$ cat src/rtl/us_array_scan.sv
// Round-robin multi-channel HC-SR04 ranging controller: fires one sensor at a time,
// measures echo width in prescaled ticks and publishes packed 16-bit distances.
module us_array_scan #(
  parameter int NUM_CH        = 9,
  parameter int CLK_DIV       = 500,
  parameter int TRIGGER_TICKS = 1,
  parameter int MAX_COUNT     = 3800,
  parameter int GAP_TICKS     = 6000
) (
  input  logic                  clk,
  input  logic                  rst,
  input  logic                  enable,
  input  logic [NUM_CH-1:0]     ch_mask,
  input  logic [NUM_CH-1:0]     echo,
  output logic [NUM_CH-1:0]     trigger,
  output logic [16*NUM_CH-1:0]  dists,
  output logic [NUM_CH-1:0]     valid,
  output logic [NUM_CH-1:0]     timeout,
  output logic                  frame_done,
  output logic [7:0]            frame_cnt,
  output logic                  busy
);

  localparam int IW = (NUM_CH > 1) ? $clog2(NUM_CH) : 1;
  localparam int PW = (CLK_DIV > 1) ? $clog2(CLK_DIV) : 1;
  localparam logic [IW-1:0] LAST_CH   = IW'(NUM_CH - 1);
  localparam logic [PW-1:0] PRESC_TOP = PW'(CLK_DIV - 1);
  localparam logic [15:0]   MAXC      = 16'(MAX_COUNT);
  localparam logic [15:0]   CNT_LAST  = 16'(MAX_COUNT - 1);
  localparam logic [15:0]   TRIG_LAST = 16'(TRIGGER_TICKS - 1);
  localparam logic [15:0]   GAP_END   = 16'(GAP_TICKS);

  typedef enum logic [2:0] {IDLE, SELECT, TRIG, WAIT_RISE, MEASURE, GAP, DONE} state_t;

  state_t             state;
  logic [NUM_CH-1:0]  sync1, sync2, sync3;
  logic [NUM_CH-1:0]  frame_mask;
  logic [PW-1:0]      presc;
  logic [IW-1:0]      idx;
  logic [15:0]        count;
  logic               tick;
  logic               echo_now;
  logic               echo_prev;

  assign tick      = (presc == PRESC_TOP);
  assign echo_now  = sync2[idx];
  assign echo_prev = sync3[idx];

  // sync3 is only the previous synchronised sample, used for edge detection
  always_ff @(posedge clk) begin
    if (rst) begin
      sync1 <= '0;
      sync2 <= '0;
      sync3 <= '0;
    end else begin
      sync1 <= echo;
      sync2 <= sync1;
      sync3 <= sync2;
    end
  end

  always_ff @(posedge clk) begin
    if (rst) begin
      state      <= IDLE;
      idx        <= '0;
      presc      <= '0;
      count      <= '0;
      frame_mask <= '0;
      trigger    <= '0;
      dists      <= '0;
      valid      <= '0;
      timeout    <= '0;
      frame_done <= 1'b0;
      frame_cnt  <= '0;
      busy       <= 1'b0;
    end else begin
      presc      <= tick ? '0 : presc + PW'(1);
      frame_done <= 1'b0;
      case (state)
        IDLE: begin
          if (enable && (|ch_mask)) begin
            frame_mask <= ch_mask;
            idx        <= '0;
            busy       <= 1'b1;
            state      <= SELECT;
          end
        end
        SELECT: begin
          if (frame_mask[idx]) begin
            // restart the prescaler so the trigger lasts exactly TRIGGER_TICKS ticks
            trigger[idx] <= 1'b1;
            presc        <= '0;
            count        <= '0;
            state        <= TRIG;
          end else begin
            valid[idx]   <= 1'b0;
            timeout[idx] <= 1'b0;
            if (idx == LAST_CH) begin
              frame_done <= 1'b1;
              frame_cnt  <= frame_cnt + 8'd1;
              state      <= DONE;
            end else begin
              idx <= idx + IW'(1);
            end
          end
        end
        TRIG: begin
          if (tick) begin
            if (count == TRIG_LAST) begin
              trigger[idx] <= 1'b0;
              count        <= '0;
              state        <= WAIT_RISE;
            end else begin
              count <= count + 16'd1;
            end
          end
        end
        WAIT_RISE: begin
          if (echo_now && !echo_prev) begin
            count <= '0;
            state <= MEASURE;
          end else if (tick) begin
            if (count == CNT_LAST) begin
              dists[16*idx +: 16] <= MAXC;
              valid[idx]          <= 1'b0;
              timeout[idx]        <= 1'b1;
              count               <= '0;
              state               <= GAP;
            end else begin
              count <= count + 16'd1;
            end
          end
        end
        MEASURE: begin
          if (!echo_now && echo_prev) begin
            dists[16*idx +: 16] <= count;
            valid[idx]          <= 1'b1;
            timeout[idx]        <= 1'b0;
            count               <= '0;
            state               <= GAP;
          end else if (tick && echo_now) begin
            if (count == CNT_LAST) begin
              dists[16*idx +: 16] <= MAXC;
              valid[idx]          <= 1'b0;
              timeout[idx]        <= 1'b1;
              count               <= '0;
              state               <= GAP;
            end else begin
              count <= count + 16'd1;
            end
          end
        end
        GAP: begin
          // a stuck-high echo holds us here so it cannot ring into the next slot
          if (count != GAP_END) begin
            if (tick) count <= count + 16'd1;
          end else if (!echo_now) begin
            count <= '0;
            if (idx == LAST_CH) begin
              frame_done <= 1'b1;
              frame_cnt  <= frame_cnt + 8'd1;
              state      <= DONE;
            end else begin
              idx   <= idx + IW'(1);
              state <= SELECT;
            end
          end
        end
        DONE: begin
          if (enable && (|ch_mask)) begin
            frame_mask <= ch_mask;
            idx        <= '0;
            state      <= SELECT;
          end else begin
            busy  <= 1'b0;
            state <= IDLE;
          end
        end
        default: state <= IDLE;
      endcase
    end
  end

endmodule

$ cat config.mk
export PLATFORM = ihp-sg13g2
export DESIGN_NAME = us_array_scan
export DESIGN_NICKNAME = d
export VERILOG_FILES = /design/src/rtl/us_array_scan.sv
export SDC_FILE = /design/constraint.sdc
export NUM_CORES = 1
export LEC_CHECK = 0
export ABC_AREA = 1
export BUFFER_PORTS_ARGS = -buffer_cell sg13g2_buf_2
export CORE_MARGIN = 20
export CORE_UTILIZATION = 51
export CTS_CLUSTER_SIZE = 8
export DETAILED_ROUTE_END_ITERATION = 8
export PLACE_DENSITY = 0.87
export SETUP_SLACK_MARGIN = 0.3
export SLEW_MARGIN = 20
export SYNTH_ARGS = -nofsm -noshare
export SYNTH_HDL_FRONTEND = slang
export SYNTH_SLANG_ARGS = --single-unit
$ cat constraint.sdc
create_clock -name clk -period 1.5 [get_ports clk]
set_input_delay 0.075 -clock clk [delete_from_list [all_inputs] [get_ports clk]]
set_output_delay 0.075 -clock clk [all_outputs]
set_load 0.005 [all_outputs]
; ---- Word level (Yosys, flattened, before mapping)
; Cells that the tools add are included.
[op_classes]
add_sub_neg = 5
order_cmp = 2
eq_ne = 26
shift = 3
muxes = 83
bitwise = 7
reduce_logical = 27
[ops]
columns = operator, n
row1 = 144-bit two-way mux, 5
row2 = 144-bit bitwise mux, 2
row3 = 144-bit one-hot mux with 2 select lines, 1
row4 = 16-bit two-way mux, 11
row5 = 9-bit two-way mux, 18
row6 = 16-bit by 34-bit variable shift with 144-bit output (first input constant), 1
row7 = 16-bit by 34-bit indexed part select with 144-bit output, 1
row8 = 16-bit by 34-bit indexed part select with 144-bit output (first input constant), 1
row9 = 16-bit one-hot mux with 5 select lines, 1
row10 = 9-bit one-hot mux with 3 select lines, 2
row11 = 3-bit two-way mux, 13
row12 = 8-bit negator with 34-bit output, 1
row13 = 8-bit two-way mux, 4
row14 = 9-bit bitwise AND, 3
row15 = 9-bit bitwise OR, 3
row16 = 3-bit one-hot mux with 7 select lines, 1
row17 = 4-bit two-way mux, 5
row18 = 2-bit inequality test (second input constant), 10
row19 = 9-bit one-hot mux with 2 select lines, 1
row20 = 16-bit by 1-bit adder with 16-bit output (second input constant), 1
row21 = 16-bit by 12-bit equality test with 1-bit output (second input constant), 1
row22 = 16-bit logical NOT, 1
row23 = 16-bit by 13-bit inequality test with 1-bit output (second input constant), 1
row24 = 8-bit one-hot mux with 2 select lines, 1
row25 = 32 further kinds, 64
[word_totals]
ff_bits = 249
in_bits = 21
output_inout_bits = 181
elab_cells = 168

; ---- Logic depth before layout (Yosys ltp)
; Gate-level depths: netlist (run 1).
[depth]
word_depth = 10
mapped_depth = 19
mapped_depth_nobuf = 17

; ---- Worst setup path after synthesis (run 1)
; Ideal clock, no wire load.
[synth_path]
path_type = register to register
startpoint = register idx[0]
endpoint = register dists[90]
setup_ns = 0.125
arrival_time_ns = 1.532
t_required_ns = 1.375
slack_ns = -0.157
path_stages_with_launch = 18
path_buffers = 4
synth_period_minus_slack_ns = 1.657
cell_sequence = dfrbpq_1 -> buf_8 -> nor2_2 -> inv_4 -> nor2_2 -> inv_2 -> nor2_2 -> buf_8 -> nand2_2 -> nand2_2 -> nand2_2 -> nor2_2 -> buf_8 -> nand2_2 -> buf_8 -> o21ai_1 -> nand2_1 -> a21oi_2
[synth_between]
elab_chain_len = 7
word_cells_on_any_way = 24
classes_between = add/sub (1) / eq/ne (2) / shift (3) / mux (12) / reduce/logical (6)
[synth_lines]
columns = element, line
row1 = start: declaration, 39  ; logic [IW-1:0] idx;
row2 = start signal: assignment, 103  ; idx <= idx + IW'(1);
row3 = start signal: assignment, 164  ; idx <= idx + IW'(1);
row4 = 8-bit negator with 34-bit output, "124, 136, 143"
row5 = 16-bit by 34-bit indexed part select with 144-bit output or 16-bit by 34-bit variable shift with 144-bit output (tied branches), "124, 143, 136"
row6 = 144-bit bitwise mux, "124, 143"
row7 = 144-bit two-way mux, "123, 142"
row8 = "144-bit two-way mux, on equally long branches", "141, 122"
row9 = "144-bit two-way mux, on equally long branches", "135, 119"
row10 = 144-bit one-hot mux with 2 select lines, 79  ; case (state)
row11 = end signal: indexed assignment, 136  ; dists[16*idx +: 16] <= count;
row12 = end: declaration, 16  ; output logic [16*NUM_CH-1:0] dists,
; Several ways; a longest one is shown, not always the timed one. The select of a mux whose other input is x is not followed.
; A chain may end at the register's enable or synchronous reset.

; ---- Final worst setup path (run 1)
[layout_path]
startpoint = register state[0]
endpoint = register count[1]
[layout_between]
elab_chain_len = 3
word_cells_on_any_way = 14
classes_between = eq/ne (11) / mux (1) / reduce/logical (2)
[layout_lines]
columns = element, line
row1 = start: declaration, 35  ; state_t state;
row2 = start signal: assignment, 64  ; state <= IDLE;
row3 = start signal: assignment, 85  ; state <= SELECT;
row4 = start signal: assignment, 94  ; state <= TRIG;
row5 = "3-bit equality test, or another cell as far along", 79
row6 = "3-bit inequality test (no source line), or another cell as far along", --
row7 = 7-bit AND reduction (no source line), --
row8 = end signal: assignment, 114  ; count <= count + 16'd1;
row9 = end signal: assignment, 130  ; count <= count + 16'd1;
row10 = end signal: assignment, 149  ; count <= count + 16'd1;
row11 = end: declaration, 40  ; logic [15:0] count;
; Several ways; a longest one is shown, not always the timed one.

==> results.json, run 1 <==
{
  "number_of_i_o_pins": 202,
  "critical_path_rt_ps": 1660,
  "top_regs": "dists (144), count (16)",
  "post-route-drc-count": 0,
  "timing_max_transition_violations_final": 0,
  "finalWeightedCongestion": 0.551,
  "registers.top_by_ff_count": "dists",
  "syn_area_sq_mm": 0.0233,
  "layoutNonFillerInstCount": 2442,
  "rsz0062_at_grt": "true",
  "synth_cells": 1579,
  "grt_overflow_total": 0,
  "final.hold.worst_slack_ps": 27.8,
  "dp_hpwl_um": 47500,
  "timing.slew.headroom_pct": 85.2,
  "tritoncts.num_buffers": 41,
  "switching_share_of_power_pct": 28.4,
  "ctsHtreeMaxLevel": 3,
  "layout_setup_ws_ps": -553,
  "well_tap_cells": 0,
  "worstPathCellList": "inv_1 -> nor2_1 -> inv_2 -> nor2_1 -> buf_1 -> nand2_1 -> nor2_1 -> nor2_2 -> nor2b_2 -> buf_8 -> buf_1 -> nand2_2 -> nand2_1 -> nor2_1",
  "worst-r2r-setup-slack_ps": -550,
  "detailroute.via_count": 15700,
  "timing.reg2reg.worst_path_depth": 14,
  "intPower_uw": 16100,
  "drt-wirelength-per-cell_um": 31.5,
  "critical_path_class": "reg -> reg",
  "period_minus_slack_ps": 2050,
  "overall_global_routing_resource_usage_pct": 13.3,
  "num-nets-final": 2463,
  "fp-row-count": 55,
  "p_leak_uw": 0.956,
  "die_area_sq_mm": 0.0644,
  "timing.rr.start": "state[0]$_SDFFE_PP0P_",
  "rr_endpoint": "count[1]$_SDFFE_PP0P_",
  "peakVddDrop_mv": 25.9,
  "antenna_found_initial": 0,
  "post-place-ws_ps": -347,
  "achievable-frequency_mhz": 487,
  "floorplan.die.height_um": 254,
  "grt_pass1_vias": 13900,
  "clock_skew_ps": 10.4,
  "final.period_utilization_pct": 137,
  "io_buffers": 201,
  "worst_skew_pair.late_latency_ps": 310,
  "total_power_consumption_of_the_routed_design_uw": 22600,
  "ys_ff_latch": 249,
  "worstHoldStart": "ch_mask[5]",
  "cp.buffers_inverters": 5,
  "clkPwrFrac_pct": 25.1,
  "slowest_stage_cell_cp": "dfrbpq_1",
  "core_region_area_sq_mm": 0.0444,
  "combinationalPowerShare_pct": 32.2,
  "min_to": "frame_mask[5]$_SDFFE_PP0P_",
  "dr_pass1_iterations": 5,
  "worst_path_most_repeated_cell": "nor2_1",
  "synth.yosys.seq_area_share_pct": 52.3,
  "largest_net_degree_at_the_start_of_global_routing": 9,
  "layout-drive-gt1-share_pct": 31.0,
  "detailed_place.area_sq_mm": 0.0295,
  "min_delay_path_depth": 3,
  "largest_register_ffs": 144,
  "cts.reportedPaths.clkPinSlew_ps": 30,
  "post_drt_via_cell_ratio": 6.44,
  "pwr-share-seq_pct": 42.7,
  "dp_cells": 2266,
  "grt_first_pass_wirelength_um": 101000,
  "die_x_extent_um": 254,
  "ant_nets": 0,
  "cts-root-to-sink-buffers": 3,
  "cp_top_family": "simple AND/OR/NAND/NOR gates",
  "tritoncts": "done",
  "critPathMaxFanout": 8,
  "cp-end-kind": "flop",
  "finalWirelength_um": 76900,
  "fanout_violations": 0,
  "start_util_pct": 52.5,
  "worst_pin_slew_ps": 371,
  "outcome": "finished with violations",
  "final_design_area_no_fill_sq_mm": 0.0344,
  "cap_violations": 0,
  "hold_class": "in -> reg",
  "ctsRootBufferMaster": "buf_8",
  "critical_path.startpoint_type": "flop",
  "synth_cell_type_count": 30,
  "power_per_cell_area_mw_per_mm2": 656,
  "area_delta_synth_final_pct": 47.4,
  "antenna-diode-count": 0,
  "setup_viol": 212,
  "report.final.hold_viol_count": 0,
  "cts_sinks": 249,
  "synth-warning-count": 1,
  "synth_ff_type": "dfrbpq_1",
  "violations": "negative setup slack",
  "worst-endpoint-arrival_ps": 2220,
  "syn_avg_cell_area_sq_um": 14.8,
  "largest_incremental_delay_on_the_critical_path_ps": 240,
  "dr.first_iter.drc_count": 1808,
  "netSwitchingPower_uw": 6420
}
-- metal layers --
| metal | vias up | wire (um) | track usage [%] | share of wire [%] |
|---|---|---|---|---|
| Metal5 | - | 239 | 0 | 0.31 |
| Metal4 | 42 | 12100 | 1.64 | 16 |
| Metal3 | 1504 | 28900 | 18.3 | 38 |
| Metal2 | 7293 | 35600 | 35.2 | 46 |
| Metal1 | 6890 | - | - | - |
-- placed cells by master (no fill, tap or decap), types with 5 or more instances in the layout --
master	instances
buf_1	284
buf_2	278
tiehi	249
dfrbpq_1	245
o21ai_1	182
nand2_1	171
nor2_1	131
a21oi_1	125
nand2_2	113
nand3_1	108
inv_1	83
buf_8	78
a21oi_2	69
nor2_2	68
buf_16	42
nor3_2	41
nor2b_1	33
buf_4	26
nor3_1	18
dlygate4sd3_1	18
inv_2	16
nor2b_2	11
nand4_1	7
nand2b_1	7
a22oi_1	6
xnor2_1	6
nor4_1	5
-- how the worst max path moves through the flow --
stage,startpoint,to,slack [ps],cells past startpoint
after floorplan,idx[0]$_SDFFE_PP0P_,dists[90]$_SDFFE_PP0P_,-160,17
after global placement,idx[0]$_SDFFE_PP0P_,dists[12]$_SDFFE_PP0P_,-230,16
after detailed placement,idx[0]$_SDFFE_PP0P_,dists[99]$_SDFFE_PP0P_,-350,14
after CTS,idx[0]$_SDFFE_PP0P_,dists[36]$_SDFFE_PP0P_,-220,16
after global routing,count[5]$_SDFFE_PP0P_,count[1]$_SDFFE_PP0P_,-610,16
final,state[0]$_SDFFE_PP0P_,count[1]$_SDFFE_PP0P_,-550,14
-- cells by family (layout without fill, tap and decap cells) --
family          Yosys count  after routing  share of synthesized area, %
flops                   249            249                          52.3
simple gates            726            726                          25.2
other cells               1            249                        0.0311
xor+xnor                  6              6                         0.373
buf+inv                 215            830                          7.08
compound gates          382            382                          15.0
-- area by class of cell --
type	count	area, sq um
clock buffers	42	1710
clock inverters	1	5.44
fillers	1582	10000
inverters	103	624
multi-input cells	1114	10700
flip-flops and latches	249	12200
tie cells	249	1810
repair buffers	684	7290
-- metrics by stage --
stage	TNS, ps	utilization (%)
3_3_place_gp	-30090	66.5
2_1_floorplan	-11650	-
4_1_cts	-32090	74.4
3_5_place_dp	-53120	66.5
6_report	-86620	77.4
5_1_grt	-102010	77.4
-- cell usage after synthesis (9+ instances only) --
cell type | count | area, sq um
nand2_2 | 11 | 120
nand2b_1 | 9 | 81.6
nand3_1 | 108 | 980
nor2b_1 | 44 | 399
nor2_2 | 15 | 163
buf_2 | 38 | 345
dfrbpq_1 | 249 | 12200
nor2_1 | 184 | 1340
nand2_1 | 273 | 1980
buf_1 | 58 | 421
inv_1 | 94 | 512
a21oi_1 | 190 | 1720
nor3_1 | 55 | 499
o21ai_1 | 182 | 1650
-- repair_timing --
item / in CTS / in global routing
hold buffers: 16 / 2
cloned: 0 / 0
setup buffers: 68 / 47
setup endpoints to repair: 217 / 221
pin swaps: 93 / 94
endpoints found under the hold margin: 16 / 1
gates resized for setup: 171 / 175
-- power groups by stage --
stage	clock network [uW]	registers [uW]	logic, uW
floorplan	0	9590	2860
global placement	0	9630	4710
detailed placement	0	9650	4890
CTS	5600	9590	5730
global route	5890	9640	7600
finish	5670	9620	7270
-- worst reg2reg max path, stage by stage (launching register included) --
cell and delay, ps:
dfrbpq_1 240, inv_1 150, nor2_1 210, inv_2 90, nor2_1 220, buf_1 150, nand2_1 100, nor2_1 150
nor2_2 80, nor2b_2 130, buf_8 110, buf_1 80, nand2_2 40, nand2_1 70, nor2_1 90
Note: power is estimated with default switching activity, not from simulation.
==> inputs of run 2 (changes only) <==
- BUFFER_PORTS_ARGS: -buffer_cell sg13g2_buf_2 -> default
- DONT_BUFFER_PORTS: default -> 1
- PLACE_DENSITY: 0.87 -> 0.82
==> results.json, run 2 (synthesized netlist as in run 1, its figures left out) <==
{
  "dr.first_iter.drc_count": 1072,
  "detailroute.via_count": 13500,
  "power_per_cell_area_mw_per_mm2": 674,
  "total_power_consumption_of_the_routed_design_uw": 22100,
  "timing_max_transition_violations_final": 0,
  "grt_overflow_total": 0,
  "critPathMaxFanout": 4,
  "critical_path.startpoint_type": "flop",
  "dr_wl_metal4_um": 5400,
  "cts.reportedPaths.clkPinSlew_ps": 30,
  "core_region_area_sq_mm": 0.0444,
  "final.period_utilization_pct": 127,
  "well_tap_cells": 0,
  "worst-endpoint-arrival_ps": 2070,
  "min_to": "timeout[0]$_SDFFE_PP0P_",
  "period_minus_slack_ps": 1900,
  "layout_setup_ws_ps": -401,
  "layout.cells.most_common_list": "258 x buf_1, 249 x tiehi, 246 x dfrbpq_1",
  "mostFrequentLayoutCell": "buf_1",
  "clock_skew_ps": 12.2,
  "rr_endpoint": "idx[1]$_SDFFE_PP0P_",
  "setup_viol": 209,
  "floorplan.die.height_um": 254,
  "timing.reg2reg.worst_path_depth": 23,
  "io_buffers": 0,
  "report.final.hold_viol_count": 96,
  "dr_pass1_iterations": 5,
  "ctsHtreeMaxLevel": 3,
  "ctsRootBufferMaster": "buf_8",
  "hold_class": "in -> reg",
  "antenna-diode-count": 0,
  "cts-root-to-sink-buffers": 3,
  "tritoncts.num_buffers": 41,
  "worstHoldStart": "rst",
  "top_regs": "dists (144), count (16)",
  "registers.top_by_ff_count": "dists",
  "tritoncts": "done",
  "timing.rr.start": "idx[1]$_SDFFE_PP0P_",
  "layout-drive-gt1-share_pct": 23.5,
  "worst_skew_pair.late_latency_ps": 300,
  "p_leak_uw": 1.01,
  "cap_violations": 0,
  "dp_hpwl_um": 44700,
  "cts_sinks": 249,
  "largest_net_degree_at_the_start_of_global_routing": 178,
  "worst_pin_slew_ps": 866,
  "drt-wirelength-per-cell_um": 29.0,
  "overall_global_routing_resource_usage_pct": 12.0,
  "antenna_found_initial": 0,
  "final_design_area_no_fill_sq_mm": 0.0328,
  "critical_path_rt_ps": 1670,
  "finalWeightedCongestion": 0.546,
  "fillers": 1740,
  "cp-end-kind": "flop",
  "critical_path_class": "reg -> reg",
  "die_x_extent_um": 254,
  "rsz0062_at_grt": "true",
  "final.hold.worst_slack_ps": -119,
  "area_delta_synth_final_pct": 40.7,
  "number_of_i_o_pins": 202,
  "die_area_sq_mm": 0.0644,
  "fanout_violations": 2,
  "peakVddDrop_mv": 22.5,
  "num-nets-final": 2251,
  "post_drt_via_cell_ratio": 6.07,
  "finalWirelength_um": 64600,
  "wl_metal2_um": 32600,
  "largest_register_ffs": 144,
  "start_util_pct": 52.5,
  "fp-row-count": 55,
  "grt_pass1_vias": 12400,
  "min_delay_path_depth": 1,
  "achievable-frequency_mhz": 526,
  "route.metal3.wl_um": 26600,
  "outcome": "finished with violations",
  "detailed_place.area_sq_mm": 0.0277,
  "post-route-drc-count": 0,
  "worst-r2r-setup-slack_ps": -400,
  "grt_first_pass_wirelength_um": 90400,
  "timing.slew.headroom_pct": 65.5,
  "ant_nets": 0,
  "violations": "negative hold slack, max-fanout violations, negative setup slack"
}
-- run 2: cell types whose count changed in the layout (fill, tap and decap cells not counted), sizes merged --
| cell | previous run | this run |
|---|---|---|
| buf | 708 | 467 |
| dlygate4sd3 | 18 | 47 |
-- run 2: layout make-up --
class                   instances  area [sq um]  area share [%]
flip-flops and latches        249         12200            37.2
inverters                     103           621            1.89
repair buffers                472          5830            17.8
clock inverters                 1          5.44          0.0166
multi-input cells            1114         10600            32.4
clock buffers                  42          1710            5.21
tie cells                     249          1810            5.51
-- run 2: per-layer routing --
metal / part of all wire [%] / track usage, %
Metal2: 50 / 30.9
Metal3: 41 / 17.8
Metal4: 8.3 / 0.664
Metal5: 0.12 / 0
-- run 2: what timing repair did --
action | 4_1_cts | 5_1_grt
setup buffers | 53 | 50
hold buffers | 45 | 2
setup endpoints to repair | 220 | 220
resized for setup | 111 | 209
pin swaps | 62 | 110
hold endpoints to repair | 88 | 18
-- run 2: worst max-delay path by stage --
stage | startpoint | endpoint | depth (start not counted)
global placement | idx[1]$_SDFFE_PP0P_ | dists[28]$_SDFFE_PP0P_ | 14
floorplan | idx[0]$_SDFFE_PP0P_ | dists[90]$_SDFFE_PP0P_ | 17
CTS | idx[0]$_SDFFE_PP0P_ | dists[115]$_SDFFE_PP0P_ | 17
finish | idx[1]$_SDFFE_PP0P_ | idx[1]$_SDFFE_PP0P_ | 23
detailed placement | idx[1]$_SDFFE_PP0P_ | dists[44]$_SDFFE_PP0P_ | 14
global route | idx[1]$_SDFFE_PP0P_ | dists[86]$_SDFFE_PP0P_ | 18
-- run 2: critical path, stage by stage, from the launching register on --
cell      delay, ps
dfrbpq_2        210
inv_4            40
buf_8            70
buf_1            70
buf_1            70
buf_1            70
buf_1            60
buf_1            60
buf_2            70
buf_2            70
buf_1            60
buf_2            80
buf_1            70
buf_1            70
buf_1            60
buf_1            60
buf_1            70
buf_2            80
buf_2            80
buf_2            80
buf_1            70
buf_1            60
buf_1            70
a21oi_2          60
-- run 2: report_power, final --
group / internal (uW) / switching, uW / total [uW]
clock network: 3630 / 1980 / 5610
logic: 3170 / 3700 / 6870
registers: 9440 / 194 / 9630
-- run 2: metrics by stage --
step                      setup TNS, ps  hold slack (ps)  setup slack, ps  utilization (%)  instances
after floorplan                  -11650              165             -156                -       1827
after global placement           -23670              169             -184             62.4       2037
after detailed placement         -37410              167             -283             62.4       2037
after CTS                        -28060            -85.9             -211             70.5       2178
after global routing             -75360            -48.7             -489             73.9       2230
final                            -55530             -119             -401             73.9       2230
==> inputs of run 3 (changes only) <==
- MAX_ROUTING_LAYER: default -> Metal4
==> results.json, run 3 (synthesized netlist as in run 1, its figures left out) <==
{
  "outcome": "finished with violations",
  "violations": "negative hold slack, max-fanout violations, negative setup slack",
  "dr_pass1_iterations": 5,
  "layout.cells.most_common_list": "263 x buf_1, 249 x tiehi, 247 x dfrbpq_1",
  "dr_wl_metal4_um": 6640,
  "ant_nets": 0,
  "well_tap_cells": 0,
  "registers.top_by_ff_count": "dists",
  "layout-drive-gt1-share_pct": 23.3,
  "grt_first_pass_wirelength_um": 90700,
  "min_delay_path_depth": 1,
  "multi_input_comb_area_sq_mm": 0.0106,
  "post_drt_via_cell_ratio": 6.13,
  "drt-wirelength-per-cell_um": 29.4,
  "wl_metal2_um": 32300,
  "tritoncts": "done",
  "p_leak_uw": 1.01,
  "largest_net_degree_at_the_start_of_global_routing": 178,
  "rsz0062_at_grt": "true",
  "fillers": 1750,
  "cts-root-to-sink-buffers": 3,
  "largest_register_ffs": 144,
  "fanout_violations": 2,
  "antenna_found_initial": 0,
  "cap_violations": 0,
  "top_regs": "dists (144), count (16)",
  "worst_pin_slew_ps": 709,
  "post-route-drc-count": 0,
  "sequential_cell_area_sq_mm": 0.0122,
  "ctsRootBufferMaster": "buf_8",
  "die_area_sq_mm": 0.0644,
  "critical_path_rt_ps": 1660,
  "cp-end-kind": "flop",
  "dr.first_iter.drc_count": 1073,
  "layoutNonFillerInstCount": 2232,
  "critical_path.startpoint_type": "flop",
  "fp-row-count": 55,
  "setup_viol": 211,
  "core_region_area_sq_mm": 0.0444,
  "tritoncts.num_buffers": 41,
  "ctsHtreeMaxLevel": 3,
  "report.final.hold_viol_count": 105,
  "grt_pass1_vias": 12500,
  "floorplan.die.height_um": 254,
  "start_util_pct": 52.5,
  "worst_skew_pair.late_latency_ps": 300,
  "dp_hpwl_um": 44700,
  "layout_setup_ws_ps": -405,
  "achievable-frequency_mhz": 525,
  "io_buffers": 0,
  "critical_path_class": "reg -> reg",
  "timing.reg2reg.worst_path_depth": 23,
  "final_core_utilization_pct": 73.9,
  "area_delta_synth_final_pct": 40.7,
  "cts_sinks": 249,
  "detailroute.via_count": 13700,
  "clock_skew_ps": 10.2,
  "hold_class": "in -> reg",
  "critPathMaxFanout": 4,
  "power_per_cell_area_mw_per_mm2": 676,
  "final.hold.worst_slack_ps": -116,
  "timing.slew.headroom_pct": 71.7,
  "period_minus_slack_ps": 1910,
  "finalWeightedCongestion": 0.680,
  "timing_max_transition_violations_final": 0,
  "finalWirelength_um": 65600,
  "mostFrequentLayoutCell": "buf_1",
  "num-nets-final": 2253,
  "number_of_i_o_pins": 202,
  "die_x_extent_um": 254,
  "cts.reportedPaths.clkPinSlew_ps": 30,
  "route.metal3.wl_um": 26600,
  "antenna-diode-count": 0,
  "final.period_utilization_pct": 127,
  "overall_global_routing_resource_usage_pct": 16.6,
  "dp_cells": 2037,
  "worst-endpoint-arrival_ps": 2070,
  "peakVddDrop_mv": 15.3,
  "grt_overflow_total": 0
}
run 3: changes by cell type in the layout (fill, tap and decap cells not counted), sizes merged:
cell,change
buf,+2
run 3: timing repair:
action | in CTS | in global routing
hold buffers | 45 | 2
endpoints found under the hold margin | 88 | 18
endpoints found under the setup margin | 220 | 220
resized for setup | 111 | 205
pin swaps | 62 | 131
setup buffers | 53 | 52
run 3: area by class of cell:
| type | count | share of cell area, % |
|---|---|---|
| clock buffers | 42 | 5.21 |
| repair buffers | 474 | 17.9 |
| multi-input cells | 1114 | 32.3 |
| clock inverters | 1 | 0.0166 |
| inverters | 103 | 1.90 |
| flip-flops and latches | 249 | 37.2 |
| tie cells | 249 | 5.51 |
run 3: worst max-delay path, stage by stage, from the launching register on:
cell and delay [ps]:
dfrbpq_2 210, inv_4 40, buf_8 70, buf_1 70
buf_1 80, buf_1 70, buf_1 60, buf_1 60
buf_2 70, buf_2 70, buf_2 70, buf_2 70
buf_1 70, buf_1 60, buf_1 60, buf_1 60
buf_1 70, buf_2 80, buf_2 80, buf_2 70
buf_2 70, buf_2 70, buf_2 70, a21oi_2 60
run 3: stage by stage:
| stage | area (sq um) | total power (uW) | setup WS (ps) | hold slack [ps] | setup TNS [ps] |
|---|---|---|---|---|---|
| after floorplan | 25600 | 12500 | -156 | 165 | -11650 |
| after global placement | 27700 | 14400 | -184 | 169 | -23670 |
| after detailed placement | 27700 | 14600 | -283 | 167 | -37410 |
| after CTS | 31300 | 20900 | -211 | -85.9 | -28060 |
| after global routing | 32800 | 22900 | -509 | -32.2 | -84290 |
| final | 32800 | 22200 | -405 | -116 | -56690 |
run 3: worst paths after layout:
path / slack [ps] / start / to
hold reg to reg: 290 / frame_mask[4]$_SDFFE_PP0P_ / frame_mask[4]$_SDFFE_PP0P_
setup / recovery: -410 / idx[1]$_SDFFE_PP0P_ / idx[1]$_SDFFE_PP0P_
hold / removal: -120 / rst / timeout[0]$_SDFFE_PP0P_
setup reg to reg: -410 / idx[1]$_SDFFE_PP0P_ / idx[1]$_SDFFE_PP0P_
run 3: routing by layer:
layer	GRT usage (%)	part of all wire, %	vias to the layer above
Metal5	-	0	-
Metal4	0.657	10	0
Metal3	17.8	41	926
Metal2	30.9	49	6262
Metal1	-	-	6500
run 3: power by group:
group	internal (uW)	total, uW	switching, uW
clock	3630	5590	1960
sequential	9440	9630	188
combinational	3200	6980	3780
total	16300	22200	5920
